### config.mk
export PLATFORM = ihp-sg13g2
export DESIGN_NAME = hazard_ctrl
export DESIGN_NICKNAME = d
export VERILOG_FILES = /design/src/rtl/hazard_ctrl.sv
export SDC_FILE = /design/constraint.sdc
export NUM_CORES = 1
export LEC_CHECK = 0
export BUFFER_PORTS_ARGS = -buffer_cell sg13g2_buf_2
export CAP_MARGIN = 40
export CORE_MARGIN = 22
export CORE_UTILIZATION = 54
export DETAILED_ROUTE_END_ITERATION = 12
export GPL_TIMING_DRIVEN = 0
export HOLD_SLACK_MARGIN = 0.03
export PLACE_DENSITY_LB_ADDON = 0.15
export SLEW_MARGIN = 15
export SYNTH_ARGS = -nofsm -noshare
export SYNTH_HDL_FRONTEND = slang
export SYNTH_SLANG_ARGS = --single-unit
export TNS_END_PERCENT = 50
### constraint.sdc
create_clock -name CLK -period 3.2 [get_ports CLK]
set_clock_uncertainty 0.1 [all_clocks]
set_input_delay 0.64 -clock CLK [delete_from_list [all_inputs] [get_ports CLK]]
set_output_delay 0.64 -clock CLK [all_outputs]
set_load 0.005 [all_outputs]
### src/rtl/hazard_ctrl.sv
// hazard_ctrl: pipeline hazard controller for the five-stage MIPS datapath.
// Drives pipe-register enable/flush and PC write enable, sequences halt,
// and counts stall cycles.
// Optional feature macro: HAZARD_FORWARD_EN (EX/MEM forwarding present;
// only load-use is treated as a data hazard). Undefined: any RAW stalls.
module hazard_ctrl #(
    parameter int unsigned CNT_W = 32
) (
    input  logic             CLK,
    input  logic             nRST,
    input  logic             ihit,
    input  logic             dhit,
    input  logic             exmem_dREN,
    input  logic             exmem_dWEN,
    input  logic             idex_dREN,
    input  logic             idex_WEN,
    input  logic [4:0]       idex_wsel,
    input  logic             exmem_WEN,
    input  logic [4:0]       exmem_wsel,
    input  logic [4:0]       ifid_rs,
    input  logic [4:0]       ifid_rt,
    input  logic             ex_pcsrc,
    input  logic             wb_halt,
    output logic             pcEN,
    output logic             ifid_enable,
    output logic             ifid_flush,
    output logic             idex_enable,
    output logic             idex_flush,
    output logic             exmem_enable,
    output logic             exmem_flush,
    output logic             memwb_enable,
    output logic             memwb_flush,
    output logic             halt,
    output logic [CNT_W-1:0] stall_cnt
);

    typedef enum logic {
        RUN    = 1'b0,
        HALTED = 1'b1
    } state_t;

    state_t state;
    state_t next_state;

    logic mem_busy;
    logic load_use;
    logic raw_haz;
    logic data_haz;

    // Hazard detection from the stage fields; MEM/WB never compared (write-before-read RF)
    always_comb begin
        mem_busy = (exmem_dREN | exmem_dWEN) & ~dhit;
        load_use = idex_dREN & (idex_wsel != 5'd0) &
                   ((idex_wsel == ifid_rs) | (idex_wsel == ifid_rt));
`ifdef HAZARD_FORWARD_EN
        raw_haz  = 1'b0;
`else
        raw_haz  = (idex_WEN & (idex_wsel != 5'd0) &
                    ((idex_wsel == ifid_rs) | (idex_wsel == ifid_rt))) |
                   (exmem_WEN & (exmem_wsel != 5'd0) &
                    ((exmem_wsel == ifid_rs) | (exmem_wsel == ifid_rt)));
`endif
        data_haz = load_use | raw_haz;
    end

    // State register
    always_ff @(posedge CLK or negedge nRST) begin
        if (!nRST) begin
            state <= RUN;
        end else begin
            state <= next_state;
        end
    end

    // Next-state and per-register pipe control; first matching rule wins
    always_comb begin
        next_state   = state;
        pcEN         = 1'b0;
        ifid_enable  = 1'b0;
        ifid_flush   = 1'b0;
        idex_enable  = 1'b0;
        idex_flush   = 1'b0;
        exmem_enable = 1'b0;
        exmem_flush  = 1'b0;
        memwb_enable = 1'b0;
        memwb_flush  = 1'b0;
        case (state)
            RUN: begin
                if (mem_busy) begin
                    // full freeze: keep defaults
                end else if (ex_pcsrc) begin
                    pcEN         = 1'b1;
                    ifid_enable  = 1'b1;
                    ifid_flush   = 1'b1;
                    idex_enable  = 1'b1;
                    idex_flush   = 1'b1;
                    exmem_enable = 1'b1;
                    memwb_enable = 1'b1;
                end else if (data_haz) begin
                    idex_enable  = 1'b1;
                    idex_flush   = 1'b1;
                    exmem_enable = 1'b1;
                    memwb_enable = 1'b1;
                end else if (!ihit) begin
                    ifid_enable  = 1'b1;
                    ifid_flush   = 1'b1;
                    idex_enable  = 1'b1;
                    exmem_enable = 1'b1;
                    memwb_enable = 1'b1;
                end else begin
                    pcEN         = 1'b1;
                    ifid_enable  = 1'b1;
                    idex_enable  = 1'b1;
                    exmem_enable = 1'b1;
                    memwb_enable = 1'b1;
                end
                if (wb_halt && !mem_busy) begin
                    next_state = HALTED;
                end
            end
            HALTED: begin
                next_state = HALTED;
            end
            default: begin
                next_state = RUN;
            end
        endcase
    end

    // Registered halt flag mirrors entry into HALTED
    always_ff @(posedge CLK or negedge nRST) begin
        if (!nRST) begin
            halt <= 1'b0;
        end else begin
            halt <= (next_state == HALTED);
        end
    end

    // Saturating count of RUN cycles with the PC held
    always_ff @(posedge CLK or negedge nRST) begin
        if (!nRST) begin
            stall_cnt <= '0;
        end else if ((state == RUN) && !pcEN && (stall_cnt != {CNT_W{1'b1}})) begin
            stall_cnt <= stall_cnt + CNT_W'(1);
        end
    end

endmodule

; Word level (Yosys, flattened, before mapping)
; Index checks and enable logic that the tools add are counted.
[totals]
register_bits = 33
in_bits = 31
out_inout_bits = 42
wordCells = 51
[classes]
addsub = 1
n_eq_ne = 5
muxes = 22
bitwise_logic = 14
reduce_logical = 7
[ops]
columns = cell, count
row1 = $add 32x1->32 const B, 1
row2 = $ne 32x32->1 const B, 1
row3 = $mux 1, 21
row4 = $eq 5x5->1, 4
row5 = $reduce_bool 5->1, 2
row6 = $and 1x1->1, 7
row7 = $or 1x1->1, 5
row8 = $logic_and 1x1->1, 3
row9 = $logic_not 1->1, 2
row10 = $not 1->1, 2
row11 = $pmux 1 s2, 1

; Depth between registers and ports, before layout
; Gate-level depths: netlist (run 1).
[depth]
word_depth = 12
mapped_depth = 10
depth_no_buf = 8

; Least setup slack after synthesis (run 1)
; OpenSTA, ideal clock, no wires.
[synth_path]
path_kind = input to output
from = input exmem_wsel[4]
to = output ifid_flush
arrival_time_ns = 1.293
required_time_ns = 2.460
slack_ns = 1.167
cell_stages = 6
n_path_buf = 0
path_cell_list = or4_1 > o21ai_1 > a21oi_1 > a21oi_1 > nand2b_1 > a21oi_1
[synth_between]
elab_chain_len = 9
word_cells_on_any_way = 12
classes_between = eq/ne: 2 / mux: 4 / bitwise: 5 / reduce/logical: 1
[synth_lines]
columns = element, line_no
row1 = from (decl), 19  ; input logic [4:0] exmem_wsel,
row2 = $eq 5x5->1 / $reduce_bool 5->1 (equally long branches), "61, 60"
row3 = $or 1x1->1 / $and 1x1->1 (equally long branches), "61, 60"
row4 = $and 1x1->1 *, 60  ; (exmem_WEN & (exmem_wsel != 5'd0) &
row5 = $or 1x1->1 *, 59  ; ((idex_wsel == ifid_rs) | (idex_wsel == ifid_rt))) |
row6 = $or 1x1->1 *, 63  ; data_haz = load_use | raw_haz;
row7 = $mux 1 *, 99  ; end else if (data_haz) begin
row8 = $mux 1 *, 91  ; end else if (ex_pcsrc) begin
row9 = $mux 1 *, 89  ; if (mem_busy) begin
row10 = $mux 1 *, 87  ; case (state)
row11 = to (decl), 26  ; output logic ifid_flush,
; Mark *: on every way between the ends. The rest lies on a longest branch, timed or not.

; Final worst setup path (run 1)
; Ends and elaborated chain as after synthesis.

==> results of run 1 <==
==> where the power goes <==
group / switching, mW / internal (mW)
sequential: 0.0119 / 0.574
clock: 0.101 / 0.109
combinational: 0.0271 / 0.0322
==> registers in the layout, summed over array words and instances (netlist names) <==
| name | flops |
|---|---|
| stall_cnt | 32 |
| halt | 1 |
==> logic make-up (layout without fill, tap and decap cells) <==
family,Yosys count,count (layout),synth area share
simple gates,77,77,0.221
other cells,1,2,0.00217
xor+xnor,49,49,0.213
mux,1,1,0.00543
buf+inv,12,107,0.0320
compound gates,15,15,0.0429
flops,33,33,0.484
==> layout make-up <==
type,instances,area [µm²],area share
Clock inverter,7,38.1,0.00904
Timing Repair Buffer,79,700,0.166
Multi-Input combinational cell,142,1610,0.382
Clock buffer,9,131,0.0310
Tie cell,2,14.5,0.00344
Sequential cell,33,1620,0.383
Inverter,4,21.8,0.00516
Buffer,8,85.3,0.0202
==> Yosys cell counts (all sizes together) <==
| library cell | number |
|---|---|
| and4 | 7 |
| nand2 | 11 |
| inv | 4 |
| nor4 | 1 |
| nand4 | 9 |
| and3 | 1 |
| nor3 | 6 |
| o21ai | 6 |
| nand3 | 20 |
| or4 | 1 |
| a21oi | 7 |
| a21o | 2 |
| nand2b | 3 |
| tielo | 1 |
| and2 | 10 |
| mux2 | 1 |
| xnor2 | 36 |
| xor2 | 13 |
| buf | 8 |
| dfrbpq | 33 |
| nor2 | 8 |
==> metrics by stage <==
step / util / total power [mW] / cells
floorplan: - / 0.613 / 189
global placement: 0.673 / 0.649 / 259
detailed placement: 0.684 / 0.652 / 268
CTS: 0.713 / 0.860 / 284
global route: 0.713 / 0.886 / 284
finish: 0.713 / 0.856 / 284
==> critical path: cells and delay by family <==
family / cells / cell delay, ns
buf+inv: 2 / 0.18
simple gates: 2 / 0.32
compound gates: 4 / 0.45
==> path summary, 6_finish.rpt <==
check	startpoint	end	cells after the start
worst max register to register	stall_cnt[0]$_DFFE_PN0P_	stall_cnt[18]$_DFFE_PN0P_	12
max in group asynchronous	nRST	stall_cnt[20]$_DFFE_PN0P_	3
worst min-delay path	stall_cnt[15]$_DFFE_PN0P_	stall_cnt[15]$_DFFE_PN0P_	1
worst min register to register	stall_cnt[15]$_DFFE_PN0P_	stall_cnt[15]$_DFFE_PN0P_	1
min in group asynchronous	nRST	stall_cnt[9]$_DFFE_PN0P_	2
worst max-delay path	exmem_wsel[4]	ifid_flush	8
==> routing by layer <==
layer | track usage | share of wire | up-vias | wire length, µm
Metal5 | 0 | 0 | - | 0
Metal3 | 0.106 | 0.47 | 8 | 3170
Metal2 | 0.155 | 0.53 | 681 | 3560
Metal4 | 0 | 0.0056 | 0 | 38
Metal1 | - | - | 852 | -
==> flow_metrics.py, run 1 <==
metrics = {
    "outcome": {
        "status": "finished clean",
    },
    "setup_path": {
        "arrival_ns": 1.58,
        "reg2reg_setup_slack_ns": 1.04,
        "slowest_stage": "or4_1",
        "path_max_fanout": 6,
        "start_kind": "input pin",
        "cp_slowest_stage_delay_ns": 0.22,
        "crit_type": "input pin to primary output",
        "end_kind": "primary output",
        "crit_chain": "buf_2, or4_1, o21ai_1, a21oi_1, a21oi_1, nand2b_1, a21oi_1, buf_2",
        "cpMostUsedCell": "a21oi_1",
        "required_ns": 2.46,
    },
    "floorplan": {
        "dieArea_um2": 15000,
        "n_tap_cell": 0,
        "fp-row-count": 20,
        "coreArea_um2": 5910,
        "chipWidth_um": 123,
        "die_h_um": 123,
        "start_util": 0.565,
        "ios": 73,
    },
    "grt": {
        "grt_first_pass_wirelength_mm": 10.7,
        "globalRouteOverflowTotal": 0,
        "grt_pass1_vias": 1639,
        "antenna_found_initial": 0,
        "grt_max_degree": 9,
        "grt_usage": 0.0637,
    },
    "yosys": {
        "ys_seq_area_frac": 0.484,
        "ys_ff_latch": 33,
        "synth_area_um2": 3340,
        "ys_types": 25,
        "avgSynthCellArea_um2": 17.8,
        "ys_warn_count": 1,
        "synth_area_leader_cell": "dfrbpq_1",
        "netlist.area_leader.share": 0.484,
        "netlist_instances": 188,
        "synth_area_leaders": "dfrbpq_1, xnor2_1, xor2_1, nand3_1, and4_1",
    },
    "clock_network": {
        "postCtsSetupBuffers": 0,
        "cts.sinks": 33,
        "cts-root-buf": "buf_4",
        "htree_levels": 3,
        "cts_resized": 0,
        "cts_tree": "done",
        "clockBufferDepth": 2,
        "insertion_delay_ns": 0.22,
        "path_clk_slew_ns": 0.04,
        "cts_inserted_buffers": 9,
        "postCtsHoldBufs": 0,
    },
    "detailed_routing": {
        "wl_mm": 6.77,
        "first_iter_violations": 77,
        "dr.pass1.iters": 4,
        "via_count": 1541,
        "ant_nets": 0,
        "wl_per_cell_um": 23.8,
        "via_per_inst": 5.43,
        "route.detailed.drc": 0,
    },
    "min_path": {
        "hold_class": "flop to flop",
    },
    "placed_design": {
        "place_ws_ns": 0.680,
        "dp.final_hpwl_mm": 5.56,
        "numPortBuffers": 70,
        "placed_area_um2": 4050,
        "place_congestion": 0.576,
    },
    "timing": {
        "max-slew-margin-rel": 0.907,
        "holdWs_ns": 0.192,
        "finalMaxSlewViolations": 0,
        "rsz0062_at_grt": "false",
        "period_minus_slack_ns": 2.32,
        "finalSetupViolCount": 0,
        "fanout_violations": 0,
        "finalCritPeriodShare": 0.726,
        "fmax_ghz": 0.431,
        "setup_ws_ns": 0.877,
        "hold_viol_final": 0,
        "worstMarginPinSlew_ns": 0.233,
        "tns_ns": 0,
    },
    "finish": {
        "design_area_um2": 4220,
        "final_nets": 310,
        "final_common_cell": "buf_2",
        "drive_above_1_share": 0.296,
        "n_fill_cell": 283,
        "diodes": 0,
        "most-common-layout-cells": "buf_2, xnor2_1, dfrbpq_1",
        "synthToLayoutAreaGrowth_pct": 26.2,
    },
    "power": {
        "leakagePower_nw": 133,
        "vdd_drop_max_mv": 3.02,
        "powerDensity_nw_per_um2": 203,
    },
    "run": {
        "drv_cap": 0,
    },
}
Note: power is estimated with default switching activity, not from simulation.
==> inputs of run 2 (changes only) <==
--- a/config.mk
+++ b/config.mk
@@ -8,7 +8,7 @@
 export BUFFER_PORTS_ARGS = -buffer_cell sg13g2_buf_2
 export CAP_MARGIN = 40
 export CORE_MARGIN = 22
-export CORE_UTILIZATION = 54
+export CORE_UTILIZATION = 51
 export DETAILED_ROUTE_END_ITERATION = 12
 export GPL_TIMING_DRIVEN = 0
 export HOLD_SLACK_MARGIN = 0.03
==> constraint.sdc (replaced) <==
create_clock -name CLK -period 2.4 [get_ports CLK]
set_clock_uncertainty 0.1 [all_clocks]
set_input_delay 0.48 -clock CLK [delete_from_list [all_inputs] [get_ports CLK]]
set_output_delay 0.48 -clock CLK [all_outputs]
set_load 0.005 [all_outputs]
==> flow_metrics.py, run 2 (synthesis results as in run 1) <==
metrics = {
    "outcome": {
        "status": "finished clean",
    },
    "grt": {
        "top_usage_layer": "Metal2",
        "grt_max_degree": 9,
        "grt_first_pass_wirelength_mm": 10.9,
        "grt_usage": 0.0637,
        "use_metal4": 0,
        "grt_util_metal2": 0.157,
        "metal3_usage": 0.104,
        "antenna_found_initial": 0,
        "globalRouteOverflowTotal": 0,
        "grt_pass1_vias": 1673,
    },
    "finish": {
        "most-common-layout-cells": "buf_2, xnor2_1, dfrbpq_1",
        "registers.top_by_ff_count": "stall_cnt",
        "n_fill_cell": 321,
        "largestRegisters": "stall_cnt x32, halt x1",
        "largest_register_ffs": 32,
        "final_common_cell": "buf_2",
        "diodes": 0,
        "drive_above_1_share": 0.296,
        "synthToLayoutAreaGrowth_pct": 26.2,
        "final_nets": 310,
    },
    "power": {
        "power_mw": 1.13,
        "sequentialPowerShare": 0.688,
        "internal_power_mw": 0.954,
        "power_frac_clock": 0.243,
        "p_sw_mw": 0.181,
        "leakagePower_nw": 162,
        "powerDensity_nw_per_um2": 269,
        "combPwrFrac": 0.069,
        "vdd_drop_max_mv": 2.76,
        "switching_share": 0.159,
    },
    "detailed_routing": {
        "first_iter_violations": 75,
        "via_count": 1526,
        "via_per_inst": 5.37,
        "route.detailed.drc": 0,
        "dr.pass1.iters": 4,
        "ant_nets": 0,
        "wl_per_cell_um": 24.0,
        "wl_mm": 6.83,
    },
    "clock_network": {
        "insertion_delay_ns": 0.22,
        "clockBufferDepth": 2,
        "cts.sinks": 33,
        "cts_resized": 0,
        "cts_inserted_buffers": 9,
        "htree_levels": 3,
        "postCtsSetupBuffers": 0,
        "cts_tree": "done",
        "cts-root-buf": "buf_4",
        "postCtsHoldBufs": 0,
        "path_clk_slew_ns": 0.04,
    },
    "setup_path": {
        "path_max_fanout": 8,
        "crit_type": "input pin to flop",
        "start_kind": "input pin",
        "required_ns": 2.40,
        "arrival_ns": 2.19,
        "rr_startpoint": "stall_cnt[1]$_DFFE_PN0P_",
        "end_kind": "flop",
        "crit_path_start": "exmem_wsel[3]",
    },
    "timing": {
        "finalCritPeriodShare": 0.911,
        "fanout_violations": 0,
        "max-slew-margin-rel": 0.902,
        "finalSetupViolCount": 0,
        "worstMarginPinSlew_ns": 0.247,
        "fmax_ghz": 0.457,
        "hold_viol_final": 0,
        "finalMaxSlewViolations": 0,
        "tns_ns": 0,
        "rsz0062_at_grt": "false",
        "period_minus_slack_ns": 2.19,
    },
    "min_path": {
        "hold_class": "flop to flop",
        "worstHoldStart": "stall_cnt[20]$_DFFE_PN0P_",
    },
    "placed_design": {
        "place_congestion": 0.589,
        "numPortBuffers": 70,
        "dp.final_hpwl_mm": 5.60,
    },
    "floorplan": {
        "die_h_um": 125,
        "start_util": 0.522,
        "dieArea_um2": 15600,
        "coreArea_um2": 6400,
        "chipWidth_um": 125,
        "ios": 73,
        "n_tap_cell": 0,
        "fp-row-count": 21,
    },
    "run": {
        "drv_cap": 0,
    },
}
run 2: path summary, 6_finish.rpt:
check	to	slack (ns)	cells past startpoint
max	stall_cnt[19]$_DFFE_PN0P_	0.21	13
min	stall_cnt[20]$_DFFE_PN0P_	0.19	1
max reg2reg	stall_cnt[19]$_DFFE_PN0P_	0.26	12
min reg2reg	stall_cnt[20]$_DFFE_PN0P_	0.19	1
max in group asynchronous	stall_cnt[3]$_DFFE_PN0P_	1.35	3
min in group asynchronous	stall_cnt[9]$_DFFE_PN0P_	0.50	2
run 2: area by class of cell:
class,instances,area [µm²],share of cell area
Tie cell,2,14.5,0.00344
Timing Repair Buffer,79,700,0.166
Inverter,4,21.8,0.00516
Clock inverter,7,38.1,0.00904
Sequential cell,33,1620,0.383
Clock buffer,9,131,0.0310
Buffer,8,85.3,0.0202
Multi-Input combinational cell,142,1610,0.382
run 2: per-stage QoR:
stage	instances	util	setup slack [ns]	instance area, µm²	hold slack (ns)
6_report	284	0.659	0.213	4220	0.191
5_1_grt	284	0.659	0.0397	4220	0.206
4_1_cts	284	0.659	0.214	4220	0.193
3_5_place_dp	268	0.632	0.00713	4050	0.182
3_3_place_gp	259	0.622	0.424	3980	0.180
2_1_floorplan	189	-	0.687	3350	0.176
run 2: per-layer routing:
layer	wire (µm)	vias to the layer above
Metal1	-	856
Metal2	3610	664
Metal3	3210	6
Metal4	10	0
Metal5	0	-
run 2: power by group through the flow:
stage	sequential [mW]	clock [mW]	combinational, mW
2_1_floorplan	0.788	0	0.0292
3_3_place_gp	0.789	0	0.0765
3_5_place_dp	0.790	0	0.0794
4_1_cts	0.781	0.283	0.0797
5_1_grt	0.781	0.304	0.0884
6_report	0.781	0.275	0.0784
run 2: critical path, cell delays in order:
cell	delay, ns
buf_2	0.08
xor2_1	0.11
nor3_1	0.11
nand3_1	0.09
a21oi_1	0.10
a21oi_1	0.12
o21ai_1	0.19
buf_4	0.14
buf_1	0.20
buf_8	0.13
buf_1	0.17
nand3_1	0.16
xnor2_1	0.11
==> inputs of run 3 (changes only) <==
--- a/config.mk
+++ b/config.mk
@@ -7,8 +7,9 @@
 export LEC_CHECK = 0
 export BUFFER_PORTS_ARGS = -buffer_cell sg13g2_buf_2
 export CAP_MARGIN = 40
-export CORE_MARGIN = 22
-export CORE_UTILIZATION = 51
+export CELL_PAD_IN_SITES_DETAIL_PLACEMENT = 0
+export CELL_PAD_IN_SITES_GLOBAL_PLACEMENT = 1
+export CORE_UTILIZATION = 40
 export DETAILED_ROUTE_END_ITERATION = 12
 export GPL_TIMING_DRIVEN = 0
 export HOLD_SLACK_MARGIN = 0.03
==> flow_metrics.py, run 3 (synthesis results as in run 1) <==
metrics = {
    "outcome": {
        "status": "finished clean",
    },
    "clock_network": {
        "cts_tree": "done",
        "cts.sinks": 33,
        "path_clk_slew_ns": 0.04,
        "postCtsHoldBufs": 0,
        "cts_resized": 0,
        "postCtsSetupBuffers": 0,
        "insertion_delay_ns": 0.23,
        "htree_levels": 3,
        "cts-root-buf": "buf_4",
        "clockBufferDepth": 2,
        "cts_inserted_buffers": 9,
    },
    "floorplan": {
        "die_h_um": 126,
        "fp-row-count": 23,
        "n_tap_cell": 0,
        "coreArea_um2": 7890,
        "chipWidth_um": 126,
        "dieArea_um2": 16000,
        "start_util": 0.424,
        "ios": 73,
    },
    "setup_path": {
        "reg2reg_setup_slack_ns": 0.23,
        "crit_type": "input pin to flop",
        "required_ns": 2.41,
        "rr_startpoint": "stall_cnt[0]$_DFFE_PN0P_",
        "arrival_ns": 2.19,
        "reg2reg_depth": 12,
        "path_max_fanout": 8,
        "end_kind": "flop",
        "start_kind": "input pin",
        "r2r_end": "stall_cnt[19]$_DFFE_PN0P_",
    },
    "detailed_routing": {
        "via_count": 1567,
        "route.detailed.drc": 0,
        "ant_nets": 0,
        "wl_mm": 6.84,
        "wl_per_cell_um": 24.1,
        "first_iter_violations": 57,
        "via_per_inst": 5.52,
        "dr.pass1.iters": 4,
    },
    "grt": {
        "grt_first_pass_wirelength_mm": 10.8,
        "grt_usage": 0.0621,
        "grt_util_metal2": 0.165,
        "metal3_usage": 0.0921,
        "grt_max_degree": 9,
        "globalRouteOverflowTotal": 0,
        "use_metal4": 0,
        "antenna_found_initial": 0,
        "grt_pass1_vias": 1690,
        "top_usage_layer": "Metal2",
    },
    "run": {
        "drv_cap": 0,
    },
    "placed_design": {
        "place_congestion": 0.475,
        "dp_cells": 268,
        "numPortBuffers": 70,
        "dp.final_hpwl_mm": 5.51,
        "placed_area_um2": 4050,
    },
    "timing": {
        "period_minus_slack_ns": 2.18,
        "finalSetupViolCount": 0,
        "fanout_violations": 0,
        "hold_viol_final": 0,
        "rsz0062_at_grt": "false",
        "finalMaxSlewViolations": 0,
        "fmax_ghz": 0.458,
        "holdWs_ns": 0.195,
        "finalCritPeriodShare": 0.909,
        "worstMarginPinSlew_ns": 0.257,
        "max-slew-margin-rel": 0.898,
    },
    "finish": {
        "design_area_um2": 4220,
        "final_nets": 310,
        "final_common_cell": "buf_2",
        "largest_register_ffs": 32,
        "post-route-util": 0.535,
        "registers.top_by_ff_count": "stall_cnt",
        "most-common-layout-cells": "buf_2, xnor2_1, dfrbpq_1",
        "largestRegisters": "stall_cnt x32, halt x1",
        "diodes": 0,
        "n_fill_cell": 466,
        "final_cell_count_no_fill": 284,
        "synthToLayoutAreaGrowth_pct": 26.2,
        "drive_above_1_share": 0.296,
    },
    "min_path": {
        "hold_class": "flop to flop",
        "whs_endpoint": "stall_cnt[27]$_DFFE_PN0P_",
        "whs_path_depth": 1,
        "worstHoldStart": "stall_cnt[27]$_DFFE_PN0P_",
    },
    "power": {
        "leakagePower_nw": 250,
        "powerDensity_nw_per_um2": 272,
        "vdd_drop_max_mv": 6.58,
    },
}
==> run 3: cell counts in the layout (fill, tap and decap cells not counted) <==
No cell type changed its count.
==> run 3: layout make-up <==
class	instances	area, µm²	share of cell area
Inverter	4	21.8	0.00516
Clock inverter	7	38.1	0.00904
Sequential cell	33	1620	0.383
Tie cell	2	14.5	0.00344
Multi-Input combinational cell	142	1610	0.382
Timing Repair Buffer	79	700	0.166
Clock buffer	9	131	0.0310
Buffer	8	85.3	0.0202
==> run 3: worst max-delay path by stage <==
stage,cells past startpoint,to,startpoint
after floorplan,6,ifid_flush,exmem_wsel[4]
after global placement,11,stall_cnt[13]$_DFFE_PN0P_,exmem_wsel[4]
after detailed placement,13,stall_cnt[19]$_DFFE_PN0P_,exmem_wsel[4]
after CTS,13,stall_cnt[18]$_DFFE_PN0P_,exmem_wsel[4]
after global routing,12,stall_cnt[21]$_DFFE_PN0P_,stall_cnt[0]$_DFFE_PN0P_
final,13,stall_cnt[19]$_DFFE_PN0P_,exmem_wsel[4]
==> run 3: where the power goes <==
group          switching, mW  internal (mW)  total (mW)
sequential            0.0164          0.765       0.781
combinational         0.0355         0.0429      0.0784
clock                  0.139          0.146       0.285
total                  0.191          0.954        1.15
==> run 3: per-layer routing <==
layer | part of all wire | wire, µm | up-vias
Metal2 | 0.56 | 3860 | 713
Metal5 | 0 | 0 | -
Metal3 | 0.43 | 2970 | 2
Metal4 | 0.00044 | 3 | 0
Metal1 | - | - | 852
==> run 3: through the flow <==
step	setup TNS [ns]	setup WS (ns)	total power [mW]
finish	0	0.218	1.15
floorplan	0	0.687	0.817
global route	0	0.0158	1.19
CTS	0	0.209	1.15
detailed placement	-0.122	-0.0228	0.870
global placement	0	0.393	0.867
==> run 3: critical path: stages <==
cell and delay [ns]:
buf_2 0.07, xor2_1 0.10, nor3_1 0.14, nand3_1 0.09, a21oi_1 0.09, a21oi_1 0.12, o21ai_1 0.21, buf_4 0.15
buf_1 0.20, buf_8 0.13, buf_1 0.15, nand3_1 0.13, xnor2_1 0.11
